`config.mk`:
```
export PLATFORM = ihp-sg13g2
export DESIGN_NAME = pc_fetch_unit
export DESIGN_NICKNAME = d
export VERILOG_FILES = /design/src/rtl/pc_fetch_unit.sv
export SDC_FILE = /design/constraint.sdc
export NUM_CORES = 1
export LEC_CHECK = 0
export BUFFER_PORTS_ARGS = -buffer_cell sg13g2_buf_2
export CORE_MARGIN = 20
export CORE_UTILIZATION = 50
export DETAILED_ROUTE_END_ITERATION = 8
export GPL_TIMING_DRIVEN = 0
export PLACE_DENSITY = 0.76
export SYNTH_ARGS = -nofsm -noshare
export SYNTH_HDL_FRONTEND = slang
export SYNTH_SLANG_ARGS = --single-unit
```
`constraint.sdc`:
```
create_clock -name clk -period 3.2 [get_ports clk]
set_input_delay 0.48 -clock clk [delete_from_list [all_inputs] [get_ports clk]]
set_output_delay 0.48 -clock clk [all_outputs]
set_load 0.01 [all_outputs]
```
`src/rtl/pc_fetch_unit.sv`:
```
// pc_fetch_unit: CPU2 instruction-fetch stage; owns the PC, fetches over imem req/ack, redirects on jump/branch.
// Optional overflow trap (HALT state, sticky pc_fault port) is enabled by defining PC_WRAP_TRAP_EN.
`ifndef PC_mem_Addr_n
`define PC_mem_Addr_n 16
`endif
`ifndef Instr_n
`define Instr_n 32
`endif

module pc_fetch_unit #(
    parameter int unsigned       ADDR_W   = `PC_mem_Addr_n,
    parameter int unsigned       INSTR_W  = `Instr_n,
    parameter logic [ADDR_W-1:0] RESET_PC = '0
) (
    input  logic               clk,
    input  logic               rst,
    input  logic               stall,
    input  logic               branch_taken,
    input  logic [ADDR_W-1:0]  branch_off,
    input  logic               jump,
    input  logic [ADDR_W-1:0]  jump_addr,
    output logic               imem_req,
    output logic [ADDR_W-1:0]  imem_addr,
    input  logic               imem_ack,
    input  logic [INSTR_W-1:0] imem_rdata,
    output logic               instr_valid,
    output logic [INSTR_W-1:0] instr_out,
    output logic [ADDR_W-1:0]  pc_out
`ifdef PC_WRAP_TRAP_EN
    ,
    output logic               pc_fault
`endif
);

    localparam logic [1:0] ST_RST   = 2'd0;
    localparam logic [1:0] ST_FETCH = 2'd1;
    localparam logic [1:0] ST_HOLD  = 2'd2;
`ifdef PC_WRAP_TRAP_EN
    localparam logic [1:0] ST_HALT  = 2'd3;
`endif
    localparam logic [ADDR_W-1:0] PC_ONE = {{(ADDR_W-1){1'b0}}, 1'b1};

    logic [1:0]         state_q, state_d;
    logic [ADDR_W-1:0]  fetch_pc_q, fetch_pc_d;
    logic               redir_pend_q, redir_pend_d;
    logic [ADDR_W-1:0]  redir_pc_q, redir_pc_d;
    logic               req_q, req_d;
    logic               valid_q, valid_d;
    logic [INSTR_W-1:0] instr_q, instr_d;
    logic [ADDR_W-1:0]  pc_q, pc_d;

    logic               redirect;
    logic [ADDR_W-1:0]  seq_pc, br_pc, target;

    assign redirect = jump | branch_taken;

`ifdef PC_WRAP_TRAP_EN
    logic              fault_q, fault_d;
    logic [ADDR_W+1:0] br_full;
    logic [ADDR_W:0]   seq_full;
    logic              br_ovf, seq_ovf;

    // Two guard bits: 00 means the signed branch result stayed inside the unsigned PC range.
    assign br_full  = {2'b00, pc_q} + {{2{branch_off[ADDR_W-1]}}, branch_off};
    assign seq_full = {1'b0, pc_q} + {1'b0, PC_ONE};
    assign br_pc    = br_full[ADDR_W-1:0];
    assign seq_pc   = seq_full[ADDR_W-1:0];
    assign br_ovf   = branch_taken & ~jump & (br_full[ADDR_W+1:ADDR_W] != 2'b00);
    assign seq_ovf  = seq_full[ADDR_W];
`else
    assign br_pc    = pc_q + branch_off;
    assign seq_pc   = pc_q + PC_ONE;
`endif

    assign target = jump ? jump_addr : br_pc;

    always_comb begin
        state_d      = state_q;
        fetch_pc_d   = fetch_pc_q;
        redir_pend_d = redir_pend_q;
        redir_pc_d   = redir_pc_q;
        req_d        = req_q;
        valid_d      = valid_q;
        instr_d      = instr_q;
        pc_d         = pc_q;
`ifdef PC_WRAP_TRAP_EN
        fault_d      = fault_q;
`endif
        case (state_q)
            ST_RST: begin
                state_d      = ST_FETCH;
                req_d        = 1'b1;
                fetch_pc_d   = RESET_PC;
                redir_pend_d = 1'b0;
            end
            ST_FETCH: begin
                if (imem_ack) begin
                    // A redirect coinciding with ack discards the word at once; no pending flag needed.
                    if (redirect) begin
                        fetch_pc_d   = target;
                        redir_pend_d = 1'b0;
                    end else if (redir_pend_q) begin
                        fetch_pc_d   = redir_pc_q;
                        redir_pend_d = 1'b0;
                    end else begin
                        state_d = ST_HOLD;
                        req_d   = 1'b0;
                        valid_d = 1'b1;
                        instr_d = imem_rdata;
                        pc_d    = fetch_pc_q;
                    end
                end else if (redirect) begin
                    redir_pc_d   = target;
                    redir_pend_d = 1'b1;
                end
`ifdef PC_WRAP_TRAP_EN
                if (br_ovf) begin
                    state_d = ST_HALT;
                    req_d   = 1'b0;
                    valid_d = 1'b0;
                    fault_d = 1'b1;
                end
`endif
            end
            ST_HOLD: begin
                if (redirect) begin
                    state_d    = ST_FETCH;
                    req_d      = 1'b1;
                    valid_d    = 1'b0;
                    fetch_pc_d = target;
                end else if (!stall) begin
                    state_d    = ST_FETCH;
                    req_d      = 1'b1;
                    valid_d    = 1'b0;
                    fetch_pc_d = seq_pc;
                end
`ifdef PC_WRAP_TRAP_EN
                if (br_ovf || (!redirect && !stall && seq_ovf)) begin
                    state_d = ST_HALT;
                    req_d   = 1'b0;
                    valid_d = 1'b0;
                    fault_d = 1'b1;
                end
            end
            ST_HALT: begin
                req_d   = 1'b0;
                valid_d = 1'b0;
`endif
            end
            default: state_d = ST_RST;
        endcase
    end

    always_ff @(posedge clk) begin
        if (rst) begin
            state_q      <= ST_RST;
            fetch_pc_q   <= RESET_PC;
            redir_pend_q <= 1'b0;
            redir_pc_q   <= '0;
            req_q        <= 1'b0;
            valid_q      <= 1'b0;
            instr_q      <= '0;
            pc_q         <= RESET_PC;
`ifdef PC_WRAP_TRAP_EN
            fault_q      <= 1'b0;
`endif
        end else begin
            state_q      <= state_d;
            fetch_pc_q   <= fetch_pc_d;
            redir_pend_q <= redir_pend_d;
            redir_pc_q   <= redir_pc_d;
            req_q        <= req_d;
            valid_q      <= valid_d;
            instr_q      <= instr_d;
            pc_q         <= pc_d;
`ifdef PC_WRAP_TRAP_EN
            fault_q      <= fault_d;
`endif
        end
    end

    assign imem_req    = req_q;
    assign imem_addr   = fetch_pc_q;
    assign instr_valid = valid_q;
    assign instr_out   = instr_q;
    assign pc_out      = pc_q;
`ifdef PC_WRAP_TRAP_EN
    assign pc_fault    = fault_q;
`endif

endmodule
```
==> results of run 1 <==
## final cells by class
cell class / instances / share of cell area (%)
Buffer: 55 / 4.084
Clock buffer: 17 / 3.367
Multi-Input combinational cell: 463 / 37.16
Clock inverter: 11 / 0.5143
Inverter: 28 / 1.309
Sequential cell: 85 / 35.77
Timing Repair Buffer: 167 / 12.50
Tie cell: 85 / 5.299
## registers in the layout, summed over array words and instances (netlist names)
| name | flops |
|---|---|
| instr_valid | 1 |
| redir_pc_q | 16 |
| instr_out | 32 |
| imem_req | 1 |
| redir_pend_q | 1 |
| pc_out | 16 |
| state_q | 2 |
| imem_addr | 16 |
## tightest hold or removal path: stages (launching register included)
cell	delay, ns
dfrbpq_1	0.18
a21oi_1	0.05
nor3_1	0.04
## power groups by stage
stage                     clock, mW  sequential [mW]  combinational, mW
after CTS                     0.695             1.50              0.218
final                         0.681             1.50              0.221
after global placement            0             1.51              0.202
after detailed placement          0             1.51              0.218
after floorplan                   0             1.51              0.112
after global routing          0.732             1.50              0.245
## kinds of logic after synthesis
group,count (synthesis)
xor gates and xnor gates,38
AOI/OAI and AO/OA,168
other,1
DFF,85
muxes,4
buffers and inverters,83
and+or+nand+nor,253
## worst paths after layout
path         slack, ns                    from                    endpoint
max               1.00  pc_out[0]$_SDFFE_PP0P_  imem_addr[14]$_SDFFE_PP0P_
max reg2reg       1.00  pc_out[0]$_SDFFE_PP0P_  imem_addr[14]$_SDFFE_PP0P_
min reg2reg       0.30   imem_req$_SDFFE_PP0P_       imem_req$_SDFFE_PP0P_
min               0.30   imem_req$_SDFFE_PP0P_       imem_req$_SDFFE_PP0P_
## placed cells by master (no fill, tap or decap), drive strengths merged, types with 3 or more instances in the layout
cell type and n:
inv 39, mux2 4, buf 239, nand3b 3, nand2 142, a21oi 83
tiehi 85, nor3 18, or2 8, and2 7, nand4 5, nor2b 4
dfrbpq 85, nand3 14, a21o 8, a22oi 12, xor2 11, nor2 40
xnor2 27, nand2b 7, a221oi 22, o21ai 43
## metal layers
layer | up-vias | part of all wire, % | GRT usage [%]
Metal5 | - | 0.093 | 0
Metal4 | 3 | 5.8 | 0.5608
Metal3 | 221 | 43 | 15.92
Metal2 | 2295 | 51 | 26.25
Metal1 | 2656 | - | -
## per-stage QoR
stage	cells	hold WS (ns)	instance area (sq um)
after floorplan	716	0.2778	9734
after global placement	850	0.2789	10950
after detailed placement	883	0.2858	11190
after CTS	911	0.2939	11640
after global routing	911	0.2864	11640
final	911	0.2975	11640
==> results.sh, run 1 <==
export IMPL_power_frac_clock_pct=28.4
export IMPL_failed_checks="fanout limit"
export IMPL_syn_inst=632
export IMPL_hold_viol_final=0
export IMPL_fin_nets=972
export IMPL_seq_area_sq_um=4164
export IMPL_crit_buf_inv=2
export IMPL_row_count=35
export IMPL_cts_root_buf="buf_4"
export IMPL_clkTransAtPathRegs_ns=0.04
export IMPL_initial_core_util_pct=51.13
export IMPL_multiInputGateArea_sq_um=4326
export IMPL_cp_num_cells=11
export IMPL_fin_util_pct=65.24
export IMPL_internal_power_mw=1.957
export IMPL_dp_hpwl_um=19430
export IMPL_cts_hold_buf=0
export IMPL_comb_power_share_pct=9.2
export IMPL_crit_fanout=8
export IMPL_synth_comb_area_leader="simple AND/OR/NAND/NOR gates"
export IMPL_cp_slowest_cell="nand4_1"
export IMPL_antenna_left=0
export IMPL_cts_tree="built"
export IMPL_grt_max_degree=17
export IMPL_wl_per_cell_um=26.09
export IMPL_synth_yosys_seq_area_share_pct=45.64
export IMPL_metal4WireLength_um=1384
export IMPL_portBuffers=134
export IMPL_cts_inserted_buffers=17
export IMPL_status="complete, but fails checks"
export IMPL_antenna_found_initial=0
export IMPL_synth_simple_area_share_pct=21.99
export IMPL_wl_metal2_um=12130
export IMPL_drive_gt1_share_pct=17.34
export IMPL_drv_slew=0
export IMPL_ys_ff_latch=85
export IMPL_finalSetupViolCount=0
export IMPL_synthToLayoutAreaGrowth_pct=27.58
export IMPL_power_density_nw_per_um2=206.1
export IMPL_worstSetupEndpointType="register"
export IMPL_r2r_cells=11
export IMPL_max_freq_mhz=455.0
export IMPL_dieArea_sq_um=30660
export IMPL_crit_chain="buf_8 > buf_1 > and4_1 > nand4_1 > nor2_1 > and4_1 > nand4_1 > xor2_1 > nand2_1 > nand3_1 > o21ai_1"
export IMPL_clockBufferDepth=2
export IMPL_ir_worst_vdd_uv=5788
export IMPL_die_h_um=175.1
export IMPL_fp_dieW_um=175.1
export IMPL_hp_class="reg2reg"
export IMPL_cp_start_kind="register"
export IMPL_pin_count=136
export IMPL_switching_power_mw=0.4427
export IMPL_seq_power_share_pct=62.4
export IMPL_antenna_cells=0
export IMPL_avgSynthCellArea_sq_um=14.44
export IMPL_grt_overflow=0
export IMPL_routed_wirelength_um=23770
export IMPL_routabilityCongestion=0.5339
export IMPL_finalPower_mw=2.400
export IMPL_period_needed_ns=2.198
export IMPL_synth_area_mux_share_pct=0.7954
export IMPL_coreArea_sq_um=17840
export IMPL_synth_most_common_cell="nand2_1"
export IMPL_cts_setup_buffers=0
export IMPL_synth_compound_area_share_pct=18.57
export IMPL_swShare_pct=18.45
export IMPL_p_leak_nw=441.5
export IMPL_n_fill_cell=956
export IMPL_max_stage_delay_ns=0.32
export IMPL_track_usage_pct=10.36
export IMPL_place_worst_setup_slack_ns=1.002
export IMPL_dr_pass1_iters=5
export IMPL_crit_family="simple AND/OR/NAND/NOR gates"
export IMPL_ctsResizeCount=0
export IMPL_grt_pass1_vias=5096
export IMPL_grt_setup_unrepaired="no"
export IMPL_vias=5175
export IMPL_required_ns=3.41
export IMPL_ys_types=28
export IMPL_synth_commonest_cells="142 x nand2_1, 85 x dfrbpq_1, 83 x a21oi_1, 48 x buf_1, 43 x o21ai_1"
export IMPL_fin_crit_sh_pct=68.67
export IMPL_yosys_area_top_type="dfrbpq_1"
export IMPL_htree_levels=4
export IMPL_drc_errors=0
export IMPL_via_per_inst=5.681
export IMPL_grt_pass1_wl_um=35760
export IMPL_hold_depth=2
export IMPL_synth_top_area_share_pct=45.64
export IMPL_drtIter0Drc=369
export IMPL_skew_ns=0.006585
export IMPL_cap_violations=0
export IMPL_crit_arrival_ns=2.41
export IMPL_clock_latency_ns=0.34
export IMPL_path_class="reg2reg"
export IMPL_yosys_top_cells_area="dfrbpq_1 46%, nand2_1 11%, a21oi_1 8.3%, xnor2_1 4.3%, o21ai_1 4.3%"
export IMPL_worst_pin_slew_ns=0.7650
export IMPL_wl_metal3_um=10240
export IMPL_synth_area_sq_um=9125
export IMPL_taps=0
export IMPL_synth_flop_cell="dfrbpq_1"
export IMPL_cts_sinks=85
export IMPL_drv_fanout=1
export IMPL_setup_ws_ns=1.002
export IMPL_tns_ns=0
export IMPL_synth_xor_area_share_pct=6.045
export IMPL_slew_headroom_pct=69.49
export IMPL_yosys_warnings=1
Power figures use the tool's default switching activity.
==> run 2: changes to the inputs <==
Clock period 3.2 ns to 2.2 ns, I/O delays scaled along.
==> run 2 against run 1 <==
Effect of this change:
- the run still ends with fanout limit unresolved
- critical path depth unchanged
- hold slack got worse by 0.14 ns
- combinational power increased by 46%
- first-iteration DRC count decreased by 0.81%
- via count decreased by 0.21%
- non-clock buffer count increased by 4
- final area increased by 0.31%
- total power increased by 45%
- sequential share of layout area decreased by 0.11 points
- clock power increased by 46%
- critical path type unchanged
==> results.sh, run 2 (synthesized netlist as in run 1, its figures left out) <==
export IMPL_routabilityCongestion=0.5339
export IMPL_largest_register_ff_count=32
export IMPL_status="complete, but fails checks"
export IMPL_grt_pass1_vias=5096
export IMPL_ir_worst_vdd_uv=8444
export IMPL_worst_r2r_endpoint="imem_addr[14]$_SDFFE_PP0P_"
export IMPL_hold_depth=3
export IMPL_setup_ws_ns=0.08033
export IMPL_antenna_found_initial=0
export IMPL_cts_sinks=85
export IMPL_hold_viol_final=0
export IMPL_via_per_inst=5.644
export IMPL_drv_slew=0
export IMPL_antenna_left=0
export IMPL_dr_pass1_iters=5
export IMPL_required_ns=2.41
export IMPL_drc_errors=0
export IMPL_final_cell_mix="142 x nand2_1, 138 x buf_2, 85 x dfrbpq_1, 85 x tiehi"
export IMPL_crit_arrival_ns=2.33
export IMPL_clkTransAtPathRegs_ns=0.04
export IMPL_hp_class="in2reg"
export IMPL_dp_hpwl_um=19430
export IMPL_wl_per_cell_um=26.00
export IMPL_failed_checks="fanout limit"
export IMPL_max_freq_mhz=471.8
export IMPL_cts_hold_buf=0
export IMPL_drtIter0Drc=366
export IMPL_row_count=35
export IMPL_max_stage_delay_ns=0.32
export IMPL_final_common_cell="nand2_1"
export IMPL_cts_tree="built"
export IMPL_r2r_cells=11
export IMPL_dieArea_sq_um=30660
export IMPL_cts_root_buf="buf_4"
export IMPL_taps=0
export IMPL_grt_setup_unrepaired="yes"
export IMPL_track_usage_pct=10.36
export IMPL_finalSetupViolCount=0
export IMPL_crit_buf_inv=2
export IMPL_clock_latency_ns=0.34
export IMPL_worstSetupEndpointType="register"
export IMPL_r2r_start="pc_out[0]$_SDFFE_PP0P_"
export IMPL_antenna_cells=0
export IMPL_vias=5164
export IMPL_cp_start_kind="register"
export IMPL_portBuffers=134
export IMPL_hold_end="instr_out[1]$_SDFFE_PP0P_"
export IMPL_power_density_nw_per_um2=299.0
export IMPL_period_needed_ns=2.120
export IMPL_pin_count=136
export IMPL_initial_core_util_pct=51.13
export IMPL_crit_family="simple AND/OR/NAND/NOR gates"
export IMPL_cap_violations=0
export IMPL_synthToLayoutAreaGrowth_pct=27.98
export IMPL_crit_path_start="pc_out[0]$_SDFFE_PP0P_"
export IMPL_grt_max_degree=17
export IMPL_fin_crit_sh_pct=96.35
export IMPL_min_delay_start="imem_rdata[1]"
export IMPL_cp_slowest_cell="nand4_1"
export IMPL_cts_inserted_buffers=17
export IMPL_coreArea_sq_um=17840
export IMPL_rrSetupSlack_ns=0.08
export IMPL_drive_gt1_share_pct=17.60
export IMPL_finalPower_mw=3.491
export IMPL_n_fill_cell=955
export IMPL_drv_fanout=1
export IMPL_p_leak_nw=439.3
export IMPL_fp_dieW_um=175.1
export IMPL_worst_pin_slew_ns=0.8042
export IMPL_skew_ns=0.006609
export IMPL_htree_levels=4
export IMPL_routed_wirelength_um=23790
export IMPL_slew_headroom_pct=67.93
export IMPL_die_h_um=175.1
export IMPL_crit_chain="buf_8 > buf_1 > and4_1 > nand4_1 > nor2_2 > and4_1 > nand4_1 > xor2_1 > nand2_1 > nand3_1 > o21ai_1"
export IMPL_grt_overflow=0
export IMPL_place_worst_setup_slack_ns=0.07678
export IMPL_path_class="reg2reg"
export IMPL_clockBufferDepth=2
export IMPL_crit_fanout=8
export IMPL_grt_pass1_wl_um=35760
export IMPL_fin_nets=976
==> run 2: changes by cell type in the layout (fill, tap and decap cells not counted), sizes merged <==
cell,change
buf,+4
==> run 2: report_power, final <==
part | switching (mW) | total [mW] | internal (mW)
sequential | 0.0215 | 2.18 | 2.16
combinational | 0.197 | 0.322 | 0.125
clock | 0.427 | 0.991 | 0.564
==> run 2: metrics by stage <==
step                      TNS (ns)  cell area, sq um  instances  util, %  hold WS (ns)
after global placement           0             10950        850    61.36        0.2789
after floorplan                  0              9734        716        -        0.2778
after CTS                        0             11640        911    65.24        0.1439
after detailed placement         0             11190        883    62.70        0.2858
after global routing      -0.01900             11680        915    65.44        0.1364
final                            0             11680        915    65.44        0.1601
==> run 2: how the worst max path moves through the flow <==
stage                                  to  slack, ns  depth (start not counted)
5_1_grt        imem_addr[14]$_SDFFE_PP0P_      -0.02                         11
3_5_place_dp   imem_addr[14]$_SDFFE_PP0P_       0.08                         11
6_report       imem_addr[14]$_SDFFE_PP0P_       0.08                         11
2_1_floorplan  imem_addr[12]$_SDFFE_PP0P_       0.53                         11
3_3_place_gp   imem_addr[15]$_SDFFE_PP0P_       0.24                         11
4_1_cts        imem_addr[14]$_SDFFE_PP0P_       0.06                         11
==> run 2: worst reg2reg max path: cells and delay by family, from the launching register on <==
| kind | cells | stage delay (ns) |
|---|---|---|
| flip-flops | 1 | 0.21 |
| buffers and inverters | 2 | 0.25 |
| XOR/XNOR | 1 | 0.14 |
| AO/OA/AOI/OAI | 1 | 0.10 |
| AND/OR/NAND/NOR | 7 | 1.30 |
==> run 2: layer usage <==
| metal | global-route usage, % | wire length (um) |
|---|---|---|
| Metal2 | 26.25 | 12130 |
| Metal3 | 15.92 | 10220 |
| Metal5 | 0 | 13 |
| Metal4 | 0.5608 | 1428 |
==> run 2: final cells by class <==
class / instances / area [sq um] / share of cell area [%]
Buffer: 55 / 475.4 / 4.071
Clock buffer: 17 / 391.9 / 3.356
Clock inverter: 11 / 59.88 / 0.5127
Inverter: 28 / 152.4 / 1.305
Multi-Input combinational cell: 463 / 4329 / 37.07
Sequential cell: 85 / 4164 / 35.66
Tie cell: 85 / 616.9 / 5.283
Timing Repair Buffer: 171 / 1488 / 12.74
==> run 2: repair_timing <==
| item | in CTS | in global routing |
|---|---|---|
| endpoints found under the setup margin | 0 | 5 |
| resized for setup | 0 | 1 |
| setup buffers | 0 | 4 |
==> run 3: changes to the inputs <==
Settings changed: CORE_ASPECT_RATIO set to 1.75.
==> run 3 against run 2 <==
Effect of this change:
- the flow still finishes with violations (fanout limit)
- combinational power up 3%
- clock skew about the same
- cell count is 0.66% higher
- critical path depth up 3
- maximum frequency grew 2.9%
- final area rose by 3.6%
- first-iteration DRC count rose by 3.8%
- clock-buffer cell count unchanged
- wire length rose by 5.4%
- clock power increased by 62%
- critical path type unchanged
- sequential power about the same
- core utilization increased by 2.9 points
==> results.sh, run 3 (synthesized netlist as in run 1, its figures left out) <==
export IMPL_status="complete, but fails checks"
export IMPL_failed_checks="fanout limit"
export IMPL_dr_pass1_iters=4
export IMPL_antenna_cells=0
export IMPL_final_common_cell="nand2_1"
export IMPL_required_ns=2.34
export IMPL_row_count=46
export IMPL_seq_area_sq_um=4164
export IMPL_grt_max_degree=17
export IMPL_cts_hold_buf=0
export IMPL_pin_count=136
export IMPL_n_fill_cell=913
export IMPL_initial_core_util_pct=51.57
export IMPL_drc_errors=0
export IMPL_grt_overflow=0
export IMPL_largest_register_ff_count=32
export IMPL_path_class="reg2reg"
export IMPL_fin_area_sq_um=12100
export IMPL_setup_ws_ns=0.1408
export IMPL_dp_hpwl_um=20480
export IMPL_hp_class="in2reg"
export IMPL_tns_ns=0
export IMPL_grt_pass1_vias=5226
export IMPL_hold_viol_final=0
export IMPL_dieArea_sq_um=31080
export IMPL_cts_inserted_buffers=17
export IMPL_multiInputGateArea_sq_um=4333
export IMPL_track_usage_pct=11.04
export IMPL_taps=0
export IMPL_period_needed_ns=2.059
export IMPL_grt_util_metal2_pct=29.47
export IMPL_crit_arrival_ns=2.20
export IMPL_skew_ns=0.006442
export IMPL_cts_sinks=85
export IMPL_p_leak_nw=418.5
export IMPL_fp_dieW_um=142.1
export IMPL_slew_headroom_pct=71.23
export IMPL_ir_worst_vdd_uv=9034
export IMPL_drv_slew=0
export IMPL_fin_crit_sh_pct=93.60
export IMPL_power_density_nw_per_um2=341.2
export IMPL_htree_levels=4
export IMPL_cts_root_buf="buf_8"
export IMPL_routabilityCongestion=0.5857
export IMPL_antenna_found_initial=0
export IMPL_fin_nets=982
export IMPL_die_h_um=218.7
export IMPL_grtUsagemetal4_pct=1.329
export IMPL_antenna_left=0
export IMPL_grt_setup_unrepaired="no"
export IMPL_routed_wirelength_um=25060
export IMPL_final_cell_mix="142 x nand2_1, 140 x buf_2, 85 x buf_1, 85 x dfrbpq_1, 85 x tiehi"
export IMPL_use_metal3_pct=15.09
export IMPL_synthToLayoutAreaGrowth_pct=32.61
export IMPL_coreArea_sq_um=17690
export IMPL_crit_fanout=8
export IMPL_worst_pin_slew_ns=0.7213
export IMPL_clkTransAtPathRegs_ns=0.03
export IMPL_drtIter0Drc=380
export IMPL_post_dp_cell_area_sq_um=11190
export IMPL_grt_pass1_wl_um=37020
export IMPL_portBuffers=134
export IMPL_cts_tree="built"
export IMPL_via_per_inst=5.887
export IMPL_drive_gt1_share_pct=17.92
export IMPL_vias=5422
export IMPL_place_worst_setup_slack_ns=-0.1043
export IMPL_drv_fanout=1
export IMPL_cap_violations=0
export IMPL_cp_start_kind="register"
export IMPL_wl_per_cell_um=27.21
export IMPL_clock_latency_ns=0.30
export IMPL_max_freq_mhz=485.6
export IMPL_finalSetupViolCount=0
export IMPL_top_usage_layer="Metal2"
export IMPL_clockBufferDepth=2
export IMPL_worstSetupEndpointType="register"
==> run 3: cell count changes in the layout (fill, tap and decap cells not counted), moves of 2 or more <==
| cell | change |
|---|---|
| buf_1 | +2 |
| buf_16 | +16 |
| buf_2 | +2 |
| buf_8 | -15 |
==> run 3: report_power, final <==
group          total, mW  switching, mW  internal (mW)
sequential          2.18         0.0210           2.16
combinational      0.333          0.207          0.126
clock               1.61          0.511           1.10
==> run 3: worst max-delay path, cell delays in order (launching register included) <==
cell and delay, ns:
dfrbpq_1 0.20, buf_8 0.09, buf_4 0.09, a22oi_1 0.14, o21ai_1 0.08, buf_2 0.10, a221oi_1 0.23, buf_2 0.16
o21ai_1 0.08, o21ai_1 0.11, buf_2 0.13, o21ai_1 0.08, mux2_1 0.17, o21ai_1 0.08, a221oi_1 0.18
==> run 3: worst paths after layout <==
kind	startpoint	end	slack, ns	cells after the start
setup / recovery	pc_out[0]$_SDFFE_PP0P_	imem_addr[12]$_SDFFE_PP0P_	0.14	14
hold / removal	imem_rdata[12]	instr_out[12]$_SDFFE_PP0P_	0.20	3
setup reg to reg	pc_out[0]$_SDFFE_PP0P_	imem_addr[12]$_SDFFE_PP0P_	0.14	14
hold reg to reg	imem_req$_SDFFE_PP0P_	imem_req$_SDFFE_PP0P_	0.30	2
==> run 3: area by class of cell <==
type                            count  share of cell area (%)
Buffer                             55                   3.929
Tie cell                           85                   5.098
Inverter                           28                   1.260
Clock buffer                       17                   6.193
Multi-Input combinational cell    463                   35.81
Timing Repair Buffer              177                   12.81
Clock inverter                     11                  0.4948
Sequential cell                    85                   34.41
==> run 3: layer usage <==
layer	vias up	routed length, um
Metal5	-	0
Metal4	0	2377
Metal3	278	9756
Metal2	2463	12930
Metal1	2681	-
==> run 3: stage by stage <==
step                power (mW)  instances  utilization, %  hold WS (ns)
global route             4.249        921           68.39        0.1796
CTS                      4.143        914           67.96        0.1850
finish                   4.129        921           68.39        0.2010
global placement         2.496        850           61.88        0.2797
detailed placement       2.524        883           63.24        0.2896
floorplan                2.366        716               -        0.2778
==> run 3: timing repair <==
action,in CTS,in global routing
pin swaps,3,8
hold endpoints to repair,0,0
endpoints found under the setup margin,3,9
gates resized for setup,0,4
setup buffers,3,7
